--- src/rtl/bcd_pulse_generator.sv ---
// bcd_pulse_generator
// Turns a two-digit BCD request (Tens, Units) into that many clean pulses on
// Pulse. Each pulse is HIGH_CYCLES clocks high, followed by LOW_CYCLES clocks
// low, so a 4-cycle-high pulse detector counts every pulse exactly once.
// Busy covers the whole accepted run. Done marks the end of a run. Error
// marks a rejected request. All outputs are registered.

module bcd_pulse_generator #(
    parameter int HIGH_CYCLES = 4,
    parameter int LOW_CYCLES  = 4,
    parameter int MAX_COUNT   = 31
) (
    input  logic       CLK,
    input  logic       Reset,
    input  logic       Start,
    input  logic [3:0] Tens,
    input  logic [3:0] Units,
    output logic       Pulse,
    output logic       Busy,
    output logic       Done,
    output logic       Error
);

    // The phase counter must be wide enough for the longer of the two phases.
    localparam int PHASE_MAX = (HIGH_CYCLES > LOW_CYCLES) ? HIGH_CYCLES : LOW_CYCLES;
    localparam int CNT_W     = (PHASE_MAX > 1) ? $clog2(PHASE_MAX) : 1;

    localparam logic [CNT_W-1:0] HIGH_LAST = CNT_W'(HIGH_CYCLES - 1);
    localparam logic [CNT_W-1:0] LOW_LAST  = CNT_W'(LOW_CYCLES - 1);
    localparam logic [7:0]       MAX_REQ   = 8'(MAX_COUNT);

    typedef enum logic [2:0] {
        S_IDLE,
        S_LOAD,
        S_HIGH,
        S_LOW,
        S_DONE,
        S_ERR
    } state_t;

    state_t           r_state;
    state_t           w_nextState;

    logic [3:0]       r_tens;
    logic [3:0]       r_units;
    logic [4:0]       r_remaining;
    logic [CNT_W-1:0] r_phaseCnt;

    logic             r_pulse;
    logic             r_busy;
    logic             r_done;
    logic             r_error;

    logic [7:0]       w_reqCount;
    logic             w_digitsOk;
    logic             w_requestValid;
    logic [5:0]       w_loadCount;
    logic             w_highLast;
    logic             w_lowLast;

    // Validate the live request digits so IDLE can choose between LOAD and ERR.
    always_comb begin
        w_reqCount     = ({4'b0000, Tens} * 8'd10) + {4'b0000, Units};
        w_digitsOk     = (Tens <= 4'd9) && (Units <= 4'd9);
        w_requestValid = w_digitsOk && (w_reqCount <= MAX_REQ);
    end

    // Convert the latched digits to binary with shifts and adds: Tens*8 + Tens*2 + Units.
    always_comb begin
        w_loadCount = {r_tens[2:0], 3'b000} + {1'b0, r_tens, 1'b0} + {2'b00, r_units};
        w_highLast  = (r_phaseCnt == HIGH_LAST);
        w_lowLast   = (r_phaseCnt == LOW_LAST);
    end

    // Hold the current state. Reset aborts any train in progress.
    always_ff @(posedge CLK or negedge Reset) begin
        if (!Reset) begin
            r_state <= S_IDLE;
        end else begin
            r_state <= w_nextState;
        end
    end

    // Choose the next state. Start only has an effect in IDLE.
    always_comb begin
        w_nextState = r_state;
        case (r_state)
            S_IDLE: begin
                if (Start) begin
                    w_nextState = w_requestValid ? S_LOAD : S_ERR;
                end
            end
            S_LOAD: begin
                w_nextState = (w_loadCount == 6'd0) ? S_DONE : S_HIGH;
            end
            S_HIGH: begin
                if (w_highLast) begin
                    w_nextState = S_LOW;
                end
            end
            S_LOW: begin
                if (w_lowLast) begin
                    w_nextState = (r_remaining == 5'd0) ? S_DONE : S_HIGH;
                end
            end
            S_DONE: begin
                w_nextState = S_IDLE;
            end
            S_ERR: begin
                w_nextState = S_IDLE;
            end
            default: begin
                w_nextState = S_IDLE;
            end
        endcase
    end

    // Capture the digits only when a valid request is accepted.
    // Later input changes cannot disturb the run in progress.
    always_ff @(posedge CLK or negedge Reset) begin
        if (!Reset) begin
            r_tens  <= 4'd0;
            r_units <= 4'd0;
        end else if ((r_state == S_IDLE) && Start && w_requestValid) begin
            r_tens  <= Tens;
            r_units <= Units;
        end
    end

    // Track the pulses still to send and the cycles spent in the current phase.
    // A pulse is consumed as the train enters its low phase.
    always_ff @(posedge CLK or negedge Reset) begin
        if (!Reset) begin
            r_remaining <= 5'd0;
            r_phaseCnt  <= '0;
        end else begin
            case (r_state)
                S_LOAD: begin
                    r_remaining <= w_loadCount[4:0];
                    r_phaseCnt  <= '0;
                end
                S_HIGH: begin
                    if (w_highLast) begin
                        r_phaseCnt  <= '0;
                        r_remaining <= r_remaining - 5'd1;
                    end else begin
                        r_phaseCnt <= r_phaseCnt + 1'b1;
                    end
                end
                S_LOW: begin
                    if (w_lowLast) begin
                        r_phaseCnt <= '0;
                    end else begin
                        r_phaseCnt <= r_phaseCnt + 1'b1;
                    end
                end
                default: begin
                    r_phaseCnt <= '0;
                end
            endcase
        end
    end

    // Register the outputs from the next state so they line up with the state they describe.
    always_ff @(posedge CLK or negedge Reset) begin
        if (!Reset) begin
            r_pulse <= 1'b0;
            r_busy  <= 1'b0;
            r_done  <= 1'b0;
            r_error <= 1'b0;
        end else begin
            r_pulse <= (w_nextState == S_HIGH);
            r_busy  <= (w_nextState == S_LOAD) || (w_nextState == S_HIGH) ||
                       (w_nextState == S_LOW)  || (w_nextState == S_DONE);
            r_done  <= (w_nextState == S_DONE);
            r_error <= (w_nextState == S_ERR);
        end
    end

    assign Pulse = r_pulse;
    assign Busy  = r_busy;
    assign Done  = r_done;
    assign Error = r_error;

endmodule
--- config.mk ---
export PLATFORM = ihp-sg13g2
export DESIGN_NAME = bcd_pulse_generator
export DESIGN_NICKNAME = d
export VERILOG_FILES = /design/src/rtl/bcd_pulse_generator.sv
export SDC_FILE = /design/constraint.sdc
export NUM_CORES = 1
export LEC_CHECK = 0
export BUFFER_PORTS_ARGS = -buffer_cell sg13g2_buf_2
export CORE_MARGIN = 30
export CORE_UTILIZATION = 33
export CTS_CLUSTER_DIAMETER = 40
export DETAILED_ROUTE_END_ITERATION = 8
export PLACE_DENSITY = 0.5
export SYNTH_ARGS = -nofsm -noshare
export SYNTH_HDL_FRONTEND = slang
export SYNTH_SLANG_ARGS = --single-unit
--- constraint.sdc ---
create_clock -name CLK -period 3 [get_ports CLK]
set_input_delay 0.6 -clock CLK [delete_from_list [all_inputs] [get_ports CLK]]
set_output_delay 0.6 -clock CLK [all_outputs]
set_load 0.01 [all_outputs]
# [After elaboration in Yosys (flattened, before gate mapping)]
# Cells that the tools add are included.
[totals] ff_bits=22 inputBits=11 output_inout_bits=4 word_cells=52
[classes] addsub=5 multipliers=1 n_lt_le_gt_ge=3 eq_ne=10 muxes=11 n_reduce_logical=13
[op_table] cell="$mux W3" count=6
[op_table] cell="$eq A3 B2 Y1 const B" count=4
[op_table] cell="$pmux W3 S4" count=1
[op_table] cell="$pmux W5 S2" count=1
[op_table] cell="$add A8 B4 Y8" count=1
[op_table] cell="$le A4 B4 Y1 const B" count=2
[op_table] cell="$le A8 B5 Y1 const B" count=1
[op_table] cell="$mul A4 B3 Y7 const B" count=1
[op_table] cell="$add A6 B4 Y6" count=1
[op_table] cell="$add A6 B5 Y6" count=1
[op_table] cell="$eq A3 B1 Y1 const B" count=2
[op_table] cell="$eq A3 B3 Y1 const B" count=2
[op_table] cell="$logic_not A6 Y1" count=1
[op_table] cell="$logic_not A5 Y1" count=1
[op_table] cell="$mux W5" count=1
[op_table] cell="$sub A5 B1 Y5 const B" count=1
[op_table] cell="$logic_and A1 B1 Y1" count=4
[op_table] cell="$mux W2" count=2
[op_table] cell="$logic_not A3 Y1" count=1
[op_table] cell="$logic_or A1 B1 Y1" count=3
[op_table] cell="$add A2 B1 Y2 const B" count=1
[op_table] cell="$eq A2 B2 Y1 const B" count=1
[op_table] cell="$ne A2 B2 Y1 const B" count=1
[op_table] cell="$reduce_and A2 Y1" count=1
[op_table] cell="other kinds (2)" count=2

# [Longest topological paths before layout]
# Gate-level depths: netlist of the first run.
[logic_depth] depth_word=11 ltp_mapped=7 mapped_depth_nobuf=6

# [Worst setup path after synthesis of the first run]
# No wires, ideal clock.
[synth_timing] kind="input-to-reg" startpoint="input port Tens[1]" endpoint="register r_units[2]" setup_ps=122 arrival_ps=1308 required_ps=2878 setup_slack_ps=1570 stages=6 n_path_buf=1 path_cell_list="a21oi_1 -> nor2_1 -> nor4_1 -> and2_1 -> buf_2 -> mux2_1"
[synth_via] elab_chain_cells=5 word_cells_on_any_way=7 classes_between="1 x add/sub; 1 x mul; 2 x order compare; 3 x reduce/logical"
[synth_lines] item="start, declared" line_no="16" rtl="input logic [3:0] Tens,"
[synth_lines] item="$mul A4 B3 Y7" line_no="63" rtl="w_reqCount = ({4'b0000, Tens} * 8'd10) + {4'b0000, Units};"
[synth_lines] item="$add A8 B4 Y8" line_no="63"
[synth_lines] item="$le A8 B5 Y1" line_no="65" rtl="w_requestValid = w_digitsOk && (w_reqCount <= MAX_REQ);"
[synth_lines] item="$logic_and A1 B1 Y1 (*)" line_no="65"
[synth_lines] item="$logic_and A1 B1 Y1 (*)" line_no="124" rtl="end else if ((r_state == S_IDLE) && Start && w_requestValid) begin"
[synth_lines] item="end signal, assigned" line_no="126" rtl="r_units <= Units;"
[synth_lines] item="end, declared" line_no="45" rtl="logic [3:0] r_units;"
# Every way passes the cells marked *; elsewhere a longest branch is shown, timed or not.
# A chain may end at the register's enable or synchronous reset.

# [Worst setup path in the final report of the first run]
[layout_timing] startpoint="input port Tens[1]" endpoint="register r_units[1]"
# Same word-level chain as after synthesis.

==> results of run 1 <==
cell usage after synthesis:
master,instances,area share [%]
a21oi_1,16,6.2
xor2_1,3,1.9
and4_1,1,0.62
nor2b_1,7,2.7
buf_16,1,1.9
or3_1,2,1.1
nor4_1,2,0.94
nand2_1,14,4.4
nor3_2,1,0.70
nand4_1,2,0.94
and3_1,2,1.1
a221oi_1,2,1.2
mux2_1,5,3.9
buf_8,2,2.0
or2_1,1,0.39
nand3_1,3,1.2
a21o_1,3,1.6
o21ai_1,14,5.5
buf_1,2,0.62
buf_2,1,0.39
nand2b_1,6,2.3
nor2_1,14,4.4
and2_1,1,0.39
inv_1,6,1.4
dfrbpq_1,22,46
nand3b_1,3,1.6
a22oi_1,1,0.47
xnor2_1,6,3.7
cell type report:
type / instances / area (µm²)
Clock inverter: 2 / 10.9
Timing Repair Buffer: 21 / 178
Fill cell: 469 / 4470
Clock buffer: 5 / 72.6
Sequential cell: 22 / 1080
Inverter: 6 / 32.7
Multi-Input combinational cell: 109 / 1100
where the power goes:
part | switching [W] | total [W] | internal, W
clock network | 0.0000645 | 0.000128 | 0.0000634
logic | 0.000202 | 0.000393 | 0.000191
registers | 0.0000866 | 0.000649 | 0.000563
total | 0.000353 | 0.00117 | 0.000817
per-layer routing:
layer / up-vias / wire [µm] / track usage (%)
Metal5: - / 0 / 0
Metal4: 0 / 2 / 0
Metal1: 550 / - / -
Metal3: 2 / 1680 / 4.49
Metal2: 442 / 2060 / 6.37
per-stage QoR:
stage / std cells / setup WS, ns / area (µm²)
6_report: 165 / 1.46 / 2470
5_1_grt: 165 / 1.42 / 2470
4_1_cts: 165 / 1.48 / 2470
3_5_place_dp: 158 / 1.27 / 2390
3_3_place_gp: 158 / 1.35 / 2390
2_1_floorplan: 143 / 1.57 / 2330
logic make-up (layout without fill, tap and decap cells):
kind of cell / after synthesis / count (layout) / synth area share, %
compound gates: 36 / 36 / 15.0
flops: 22 / 22 / 46.3
simple gates: 59 / 59 / 22.8
mux: 5 / 5 / 3.90
buf+inv: 12 / 34 / 6.39
xor+xnor: 9 / 9 / 5.61
sequential cells by signal (all words and copies together), names as in the netlist:
signal and count:
Done 1, r_tens 4, r_phaseCnt 2, r_state 3, Pulse 1, r_units 4
Busy 1, Error 1, r_remaining 5
worst max-delay path: cells and delay by family:
kind,cells,cell delay [ns]
AO/OA/AOI/OAI,1,0.07
AND/OR/NAND/NOR,3,0.48
buffers and inverters,2,0.26
multiplexers,1,0.20
final timing paths:
kind | from | endpoint | slack [ns]
min | r_remaining[3]$_DFFE_PN0P_ | r_remaining[3]$_DFFE_PN0P_ | 0.30
min in group asynchronous | Reset | r_tens[3]$_DFFE_PN0P_ | 0.65
max reg2reg | r_tens[1]$_DFFE_PN0P_ | Pulse$_DFF_PN0_ | 1.69
max | Tens[1] | r_units[1]$_DFFE_PN0P_ | 1.46
min reg2reg | r_remaining[3]$_DFFE_PN0P_ | r_remaining[3]$_DFFE_PN0P_ | 0.30
max in group asynchronous | Reset | r_remaining[4]$_DFFE_PN0P_ | 1.77
==> results.tsv, run 1 <==
stage	metric	value	unit
run_status	status	finished, final reports clean	
pwr	p_per_area	474	nW/µm²
logic_synthesis	synth_seq_cells	22	
setup_path	cp.required	3.08	ns
min_path	hp-class	flip-flop to flip-flop	
clock_network	cts_tree	done	
layout	syn_to_final_growth	6.24	%
logic_synthesis	synth_cell_type_count	28	
sta	report.final.hold_viol_count	0	
floorplanning	dieArea	20700	µm²
global_routing	grt_pass1_wl	6.08	mm
floorplanning	die_x	144	µm
placement	gp_congestion	0.491	
layout	num_antenna_cells	0	
floorplanning	io_pins	15	
drt	routed_wirelength	3.74	mm
drt	drc	0	
sta	rsz0062_at_grt	false	
sta	setup_tns	0	ns
layout	most-common-layout-cells	dfrbpq_1, a21oi_1	
sta	fmax	650	MHz
clock_network	cts_made_buffers	5	
pwr	ir_drop	0.00254	V
run	drv_cap	0	
setup_path	r2r_cells	7	
sta	drv_fanout	0	
drt	routed-via-count	994	
placement	io_buffers	14	
logic_synthesis	postSynthAreaPerCell	16.3	µm²
sta	relSlewSlack	88.1	%
sta	fin_skew	0.00189	ns
global_routing	antenna_found_initial	0	
clock_network	clock-sinks	22	
floorplanning	coreArea	6950	µm²
logic_synthesis	ys_seq_area_share	46.3	%
setup_path	critPathSlowestCell	nor4_1	
global_routing	grt_max_degree	9	
setup_path	crit_fanout	8	
clock_network	cts-resized-gates	0	
clock_network	htreeDepth	2	
setup_path	crit_chain	buf_2, a21oi_1, nor2_1, nor4_1, and2_1, buf_1, mux2_1	
drt	wire_per_inst	22.7	µm
setup_path	path_class	input port to flip-flop	
min_path	whs_path_depth	2	
setup_path	worstSetupEndpointType	flip-flop	
setup_path	cp_data_arrival_time	1.61	ns
sta	setup_viol	0	
global_routing	overflow	0	
drt	ant_nets	0	
logic_synthesis	syn-num-nets	154	
drt	drtPass1Iterations	4	
setup_path	start_kind	input port	
layout	layout_commonest_cell	dfrbpq_1	
sta	holdWs	0.305	ns
floorplanning	dieHeight	144	µm
clock_network	clock_tree.buffer_depth	2	
global_routing	grt_pass1_vias	1051	
sta	worst_pin_slew	0.299	ns
drt	vias_per_cell	6.02	
sta	maxSlewViolCount	0	
drt	drtIter0Drc	39	
placement	dp_hpwl	2.94	mm
floorplanning	num_rows	22	
setup_path	max_stage_delay	0.24	ns
logic_synthesis	syn_area	2330	µm²
pwr	total_power	0.00117	W
sta	min_period	1.54	ns
clock_network	clkLatencyLatePin	0.19	ns
sta	finalCritPeriodShare	51.3	%
logic_synthesis	synth_cells	143	
layout	fin_nets	176	
layout	final_util	35.6	%
clock_network	clockRootBuffer	buf_4	
global_routing	globalRouteTotalUtil	2.66	%
clock_network	cts_hold_buf	0	
pwr	total_leakage_power	284	nW
logic_synthesis	synth_warnings	1	
floorplanning	tap_cells	0	
clock_network	path_clk_slew	0.04	ns
clock_network	postCtsSetupBuffers	0	
floorplanning	initial_core_util	33.5	%
layout	drive_gt1_share	12.1	%
(Power assumes the default switching activity.)
==> inputs of run 2 (changes only) <==
- ABC_AREA: default -> 1
- PLACE_DENSITY: 0.5 -> 0.52
- clock period: 3 -> 1.3 ns (I/O delays scaled with it)
==> results.tsv, run 2 <==
stage	metric	value	unit	change
floorplanning	num_rows	21		was 22
clock_network	clkLatencyLatePin	0.19	ns	about the same
sta	min_period	1.14	ns	
min_path	hp-class	input port to flip-flop		was flip-flop to flip-flop
layout	reg_top3	r_remaining: 5 flops, r_tens: 4 flops, r_units: 4 flops		unchanged
pwr	total_power	0.00265	W	was 0.00117 W
clock_network	cts_made_buffers	5		unchanged
setup_path	rrSetupSlack	0.16	ns	was 1.69 ns
clock_network	postCtsSetupBuffers	0		unchanged
floorplanning	initial_core_util	34.3	%	was 33.5%
floorplanning	io_pins	15		unchanged
logic_synthesis	synth_warnings	1		unchanged
clock_network	clockRootBuffer	buf_4		unchanged
setup_path	timing.rr.start	r_tens[1]$_DFFE_PN0P_		unchanged
clock_network	clock-sinks	22		unchanged
layout	fin_area	2470	µm²	about the same
drt	metal2Wirelength	1.93	mm	was 2.06 mm
global_routing	globalRouteTotalUtil	2.69	%	was 2.66%
setup_path	worstSetupEndpointType	flip-flop		unchanged
layout	most-common-layout-cells	nand2_1, inv_1, dfrbpq_1, nor2_1, buf_2		was dfrbpq_1, a21oi_1
layout	final-instance-count-excl-fill	184		was 165
drt	drtIter0Drc	32		was 39
pwr	p_sw_share	31.2	%	was 30.2%
setup_path	start_kind	flip-flop		was input port
clock_network	cts_tree	done		unchanged
logic_synthesis	synth_flop_cell	dfrbpq_1		unchanged
clock_network	htreeDepth	2		unchanged
pwr	p_sw	0.000826	W	was 0.000353 W
sta	fin_skew	0.00312	ns	was 0.00189 ns
pwr	seqPwrFrac	54.0	%	was 55.5%
logic_synthesis	synth_area_leaders	dfrbpq_1, nand2_1, nor2_1, inv_1, nand2_2		was dfrbpq_1, a21oi_1, o21ai_1, nand2_1, nor2_1
logic_synthesis	ys_seq_area_share	48.8	%	was 46.3%
setup_path	r2r_cells	10		was 7
logic_synthesis	postSynthAreaPerCell	14.1	µm²	was 16.3 µm²
logic_synthesis	syn_area	2210	µm²	was 2330 µm²
sta	worst_pin_slew	0.257	ns	was 0.299 ns
setup_path	crit_fanout	5		was 8
layout	fin_nets	195		was 176
layout	largest_reg_flops	5		unchanged
layout	top_register	r_remaining		unchanged
pwr	clockPowerShare	11.4	%	was 10.9%
logic_synthesis	yosysTopAreaCellShare	48.8	%	was 46.3%
logic_synthesis	yosysMostFrequentCell	nand2_1		was dfrbpq_1
logic_synthesis	synth_cell_type_count	23		was 28
pwr	p_per_area	1070	nW/µm²	was 474 nW/µm²
run_status	status	finished, final reports clean		unchanged
logic_synthesis	synth_seq_cells	22		unchanged
global_routing	grt_max_degree	9		unchanged
global_routing	grt_pass1_vias	1032		was 1051
logic_synthesis	synth_cells	157		was 143
sta	rsz0062_at_grt	false		unchanged
drt	vias_per_cell	5.35		was 6.02
placement	dp_hpwl	2.99	mm	was 2.94 mm
logic_synthesis	synth_commonest_cells	nand2_1, dfrbpq_1, inv_1, nor2_1, o21ai_1		was dfrbpq_1, a21oi_1, nand2_1, nor2_1, o21ai_1
pwr	internal_power	0.00182	W	was 0.000817 W
layout	layout_commonest_cell	nand2_1		was dfrbpq_1
drt	drtPass1Iterations	4		unchanged
sta	setup_tns	0	ns	unchanged
floorplanning	dieHeight	142	µm	was 144 µm
layout	num_antenna_cells	0		unchanged
drt	wire_per_inst	19.7	µm	was 22.7 µm
floorplanning	dieArea	20100	µm²	was 20700 µm²
run	drv_cap	0		unchanged
drt	routed_wirelength	3.63	mm	was 3.74 mm
setup_path	endpoint	r_state[2]$_DFF_PN0_		was r_units[1]$_DFFE_PN0P_
placement	placed_area	2380	µm²	was 2390 µm²
setup_path	cp.required	1.38	ns	was 3.08 ns
logic_synthesis	synth_largest_area_cell	dfrbpq_1		unchanged
placement	gp_congestion	0.497		was 0.491
sta	setup_viol	0		unchanged
min_path	min_from	Tens[0]		was r_remaining[3]$_DFFE_PN0P_
sta	drv_fanout	0		unchanged
drt	route.metal3.wl	1.69	mm	was 1.68 mm
drt	wl_metal4	6	µm	was 2 µm
drt	drc	0		unchanged
global_routing	grt_pass1_wl	5.90	mm	was 6.08 mm
setup_path	path_class	flip-flop to flip-flop		was input port to flip-flop
sta	fmax	878	MHz	
layout	drive_gt1_share	19.6	%	was 12.1%
sta	finalCritPeriodShare	87.6	%	
logic_synthesis	syn-num-nets	168		was 154
clock_network	path_clk_slew	0.04	ns	about the same
floorplanning	die_x	142	µm	was 144 µm
sta	maxSlewViolCount	0		unchanged
global_routing	antenna_found_initial	0		unchanged
pwr	ir_drop	0.00612	V	was 0.00254 V
layout	syn_to_final_growth	11.7	%	was 6.24%
sta	relSlewSlack	89.7	%	was 88.1%
placement	place_inst	177		was 158
setup_path	startpoint	r_tens[1]$_DFFE_PN0P_		was Tens[1]
placement	io_buffers	14		unchanged
drt	routed-via-count	984		was 994
drt	ant_nets	0		unchanged
global_routing	overflow	0		unchanged
setup_path	r2r_end	r_state[2]$_DFF_PN0_		was Pulse$_DFF_PN0_
pwr	total_leakage_power	253	nW	was 284 nW
sta	report.final.hold_viol_count	0		unchanged
floorplanning	coreArea	6440	µm²	was 6950 µm²
floorplanning	tap_cells	0		unchanged
clock_network	clock_tree.buffer_depth	2		unchanged
setup_path	cp_data_arrival_time	1.22	ns	was 1.61 ns
pwr	p_comb_share	34.7	%	was 33.6%
[run 2: changes by cell type in the layout (fill, tap and decap cells not counted), sizes merged, moves of 4 or more]
cell,change
nand2b,-5
nor2,+7
nand2,+28
nand3,+6
xnor2,-4
o21ai,-4
inv,+17
a21oi,-7
[run 2: area by class of cell]
class | instances | area (µm²)
Multi-Input combinational cell | 111 | 996
Timing Repair Buffer | 21 | 180
Clock inverter | 2 | 10.9
Sequential cell | 22 | 1080
Fill cell | 433 | 3970
Inverter | 23 | 127
Clock buffer | 5 | 72.6
[run 2: cell families (layout without fill, tap and decap cells)]
family	Yosys count	in the layout	share of synthesized area (%)
simple gates	83	83	31.1
buf+inv	24	51	6.08
compound gates	22	22	9.69
flops	22	22	48.8
xor+xnor	4	4	2.63
mux	2	2	1.64
[run 2: timing repair]
item / 4_1_cts / 5_1_grt
setup endpoints to repair: 0 / 3
gates resized for setup: 0 / 1
hold buffers: 0 / 0
hold endpoints to repair: 0 / 0
[run 2: worst max-delay path: stages, from the launching register on]
cell and delay, ns:
dfrbpq_1 0.24, nor2_1 0.08, o21ai_1 0.18, inv_2 0.07
nor2_2 0.07, nand2_1 0.06, nand2_1 0.04, nand2_2 0.06
nand3_1 0.06, nand2_2 0.07, or2_1 0.11
[run 2: how the worst min path moves through the flow]
stage | slack [ns] | cells past startpoint | endpoint
after global placement | 0.26 | 1 | r_phaseCnt[0]$_DFF_PN0_
after CTS | 0.24 | 3 | r_tens[0]$_DFFE_PN0P_
final | 0.25 | 3 | r_tens[0]$_DFFE_PN0P_
after detailed placement | 0.26 | 1 | r_phaseCnt[0]$_DFF_PN0_
after global routing | 0.24 | 2 | r_units[0]$_DFFE_PN0P_
after floorplan | 0.25 | 1 | r_phaseCnt[0]$_DFF_PN0_
[run 2: per-stage QoR]
stage               worst slack [ns]  util (%)  hold WS, ns
global route                 0.00453      38.3        0.244
CTS                            0.122      38.3        0.242
global placement              0.0842      37.0        0.261
floorplan                      0.257         -        0.246
finish                         0.161      38.3        0.253
detailed placement            0.0791      37.0        0.262
[run 2: power by group through the flow]
stage               clock network [W]  registers [W]  logic, W
floorplan                           0        0.00142  0.000712
global placement                    0        0.00144  0.000916
detailed placement                  0        0.00144  0.000929
CTS                          0.000314        0.00143  0.000932
global route                 0.000340        0.00145   0.00105
finish                       0.000301        0.00143  0.000919
[run 2: per-layer routing]
metal / up-vias / GRT usage [%] / share of wire [%]
Metal1: 566 / - / -
Metal2: 414 / 6.24 / 53
Metal3: 4 / 4.66 / 47
Metal4: 0 / 0 / 0.17
Metal5: - / 0 / 0
==> inputs of run 3 (changes only) <==
- PLACE_DENSITY: 0.52 -> 0.58
==> results.tsv, run 3 (same netlist as run 2, synthesis figures left out) <==
stage	metric	value	unit	change
run_status	status	finished, final reports clean		unchanged
sta	holdWs	0.255	ns	was 0.253 ns
clock_network	clockRootBuffer	buf_4		unchanged
global_routing	grt_pass1_vias	1025		was 1032
setup_path	worstSetupEndpointType	flip-flop		unchanged
floorplanning	num_rows	21		unchanged
drt	drtIter0Drc	26		was 32
sta	fin_skew	0.00242	ns	was 0.00312 ns
layout	reg_top3	r_remaining: 5 flops, r_tens: 4 flops, r_units: 4 flops		unchanged
floorplanning	io_pins	15		unchanged
setup_path	start_kind	flip-flop		unchanged
global_routing	globalRouteTotalUtil	2.63	%	was 2.69%
global_routing	grt_max_degree	9		unchanged
floorplanning	coreArea	6440	µm²	unchanged
layout	largest_reg_flops	5		unchanged
layout	most-common-layout-cells	nand2_1, inv_1, dfrbpq_1, nor2_1, buf_2		unchanged
drt	ant_nets	0		unchanged
layout	top_register	r_remaining		unchanged
drt	wire_per_inst	19.7	µm	about the same
sta	setup_tns	0	ns	unchanged
run	drv_cap	0		unchanged
clock_network	postCtsSetupBuffers	0		unchanged
setup_path	cp.required	1.38	ns	about the same
sta	report.final.hold_viol_count	0		unchanged
clock_network	htreeDepth	2		unchanged
setup_path	cp_data_arrival_time	1.23	ns	was 1.22 ns
sta	finalCritPeriodShare	88.7	%	was 87.6%
pwr	p_per_area	1080	nW/µm²	was 1070 nW/µm²
min_path	whs_path_depth	3		unchanged
sta	min_period	1.15	ns	was 1.14 ns
floorplanning	tap_cells	0		unchanged
clock_network	path_clk_slew	0.04	ns	about the same
setup_path	crit_chain	nor2_1, o21ai_1, inv_2, nor2_2, nand2_1, nand2_1, nand2_2, nand3_1, nand2_2, nor2b_2, nand2_2		was nor2_1, o21ai_1, inv_2, nor2_2, nand2_1, nand2_1, nand2_2, nand3_1, nand2_2, or2_1
floorplanning	dieArea	20100	µm²	unchanged
drt	vias_per_cell	5.54		was 5.35
placement	gp_congestion	0.508		was 0.497
global_routing	antenna_found_initial	0		unchanged
setup_path	crit_buf_inv	1		unchanged
setup_path	crit_fanout	5		unchanged
layout	num_antenna_cells	0		unchanged
drt	drc	0		unchanged
min_path	hp-class	input port to flip-flop		unchanged
setup_path	path_depth	11		was 10
sta	rsz0062_at_grt	false		unchanged
sta	setup_viol	0		unchanged
clock_network	clkLatencyLatePin	0.19	ns	about the same
pwr	total_power	0.00265	W	about the same
sta	maxSlewViolCount	0		unchanged
layout	fin_nets	194		was 195
sta	worst_pin_slew	0.276	ns	was 0.257 ns
sta	relSlewSlack	89.0	%	was 89.7%
floorplanning	dieHeight	142	µm	unchanged
pwr	ir_drop	0.0119	V	was 0.00612 V
layout	layout_commonest_cell	nand2_1		unchanged
drt	routed-via-count	1013		was 984
placement	dp_hpwl	3.00	mm	was 2.99 mm
placement	io_buffers	14		unchanged
clock_network	cts_tree	done		unchanged
clock_network	clock_tree.buffer_depth	2		unchanged
floorplanning	die_x	142	µm	unchanged
setup_path	crit_family	simple AND/OR/NAND/NOR gates		unchanged
setup_path	crit_top_cell	nand2_2		
sta	fmax	867	MHz	was 878 MHz
sta	drv_fanout	0		unchanged
setup_path	max_stage_delay	0.24	ns	about the same
drt	drtPass1Iterations	4		unchanged
global_routing	grt_pass1_wl	5.87	mm	was 5.90 mm
clock_network	cts_made_buffers	5		unchanged
setup_path	critPathSlowestCell	dfrbpq_1		unchanged
setup_path	r2r_cells	11		was 10
layout	syn_to_final_growth	11.3	%	was 11.7%
global_routing	overflow	0		unchanged
drt	routed_wirelength	3.60	mm	was 3.63 mm
floorplanning	initial_core_util	34.3	%	unchanged
setup_path	path_class	flip-flop to flip-flop		unchanged
pwr	total_leakage_power	255	nW	was 253 nW
clock_network	clock-sinks	22		unchanged
layout	drive_gt1_share	19.7	%	was 19.6%
==> run 3: metrics by stage <==
step	instances	area [µm²]	setup slack (ns)	util, %
floorplan	157	2210	0.257	-
global placement	176	2370	0.0886	36.9
detailed placement	176	2370	0.0527	36.9
CTS	183	2460	0.108	38.2
global route	183	2460	0.0263	38.2
finish	183	2460	0.147	38.2
==> run 3: per-layer routing <==
layer	track usage, %	wire length (µm)	part of all wire, %
Metal5	0	0	0
Metal4	0	36	1.0
Metal3	4.61	1700	47
Metal2	6.04	1860	52
==> run 3: area by class of cell <==
class | count | area (µm²)
clock buffer | 5 | 72.6
sequential | 22 | 1080
timing repair buffer | 20 | 172
multi-input combinational | 111 | 996
inverter | 23 | 127
clock inverter | 2 | 10.9
fill | 433 | 3980
==> run 3: repair_timing <==
action | in CTS | in global routing
setup endpoints to repair | 0 | 1
hold buffers | 0 | 0
resized for setup | 0 | 1
==> run 3: worst register-to-register path, delay by kind of cell (launching register included) <==
kind	cells	stage delay, ns
AOI/OAI and AO/OA	1	0.18
DFF	1	0.24
buffers and inverters	1	0.07
and+or+nand+nor	9	0.57
==> run 3: final timing paths <==
check,start,to,slack (ns)
worst min-delay path,Tens[0],r_tens[0]$_DFFE_PN0P_,0.25
worst max-delay path,r_tens[1]$_DFFE_PN0P_,Busy$_DFF_PN0_,0.15
max in group asynchronous,Reset,r_remaining[0]$_DFFE_PN0P_,0.69
worst max register to register,r_tens[1]$_DFFE_PN0P_,Busy$_DFF_PN0_,0.15
worst min register to register,r_phaseCnt[0]$_DFF_PN0_,r_phaseCnt[0]$_DFF_PN0_,0.28
min in group asynchronous,Reset,r_state[1]$_DFF_PN0_,0.31
==> run 3: power by group <==
| group | switching (W) | total, W | internal (W) |
|---|---|---|---|
| registers | 0.000125 | 0.00143 | 0.00131 |
| clock network | 0.000151 | 0.000298 | 0.000146 |
| logic | 0.000552 | 0.000922 | 0.000370 |
| total | 0.000828 | 0.00265 | 0.00182 |
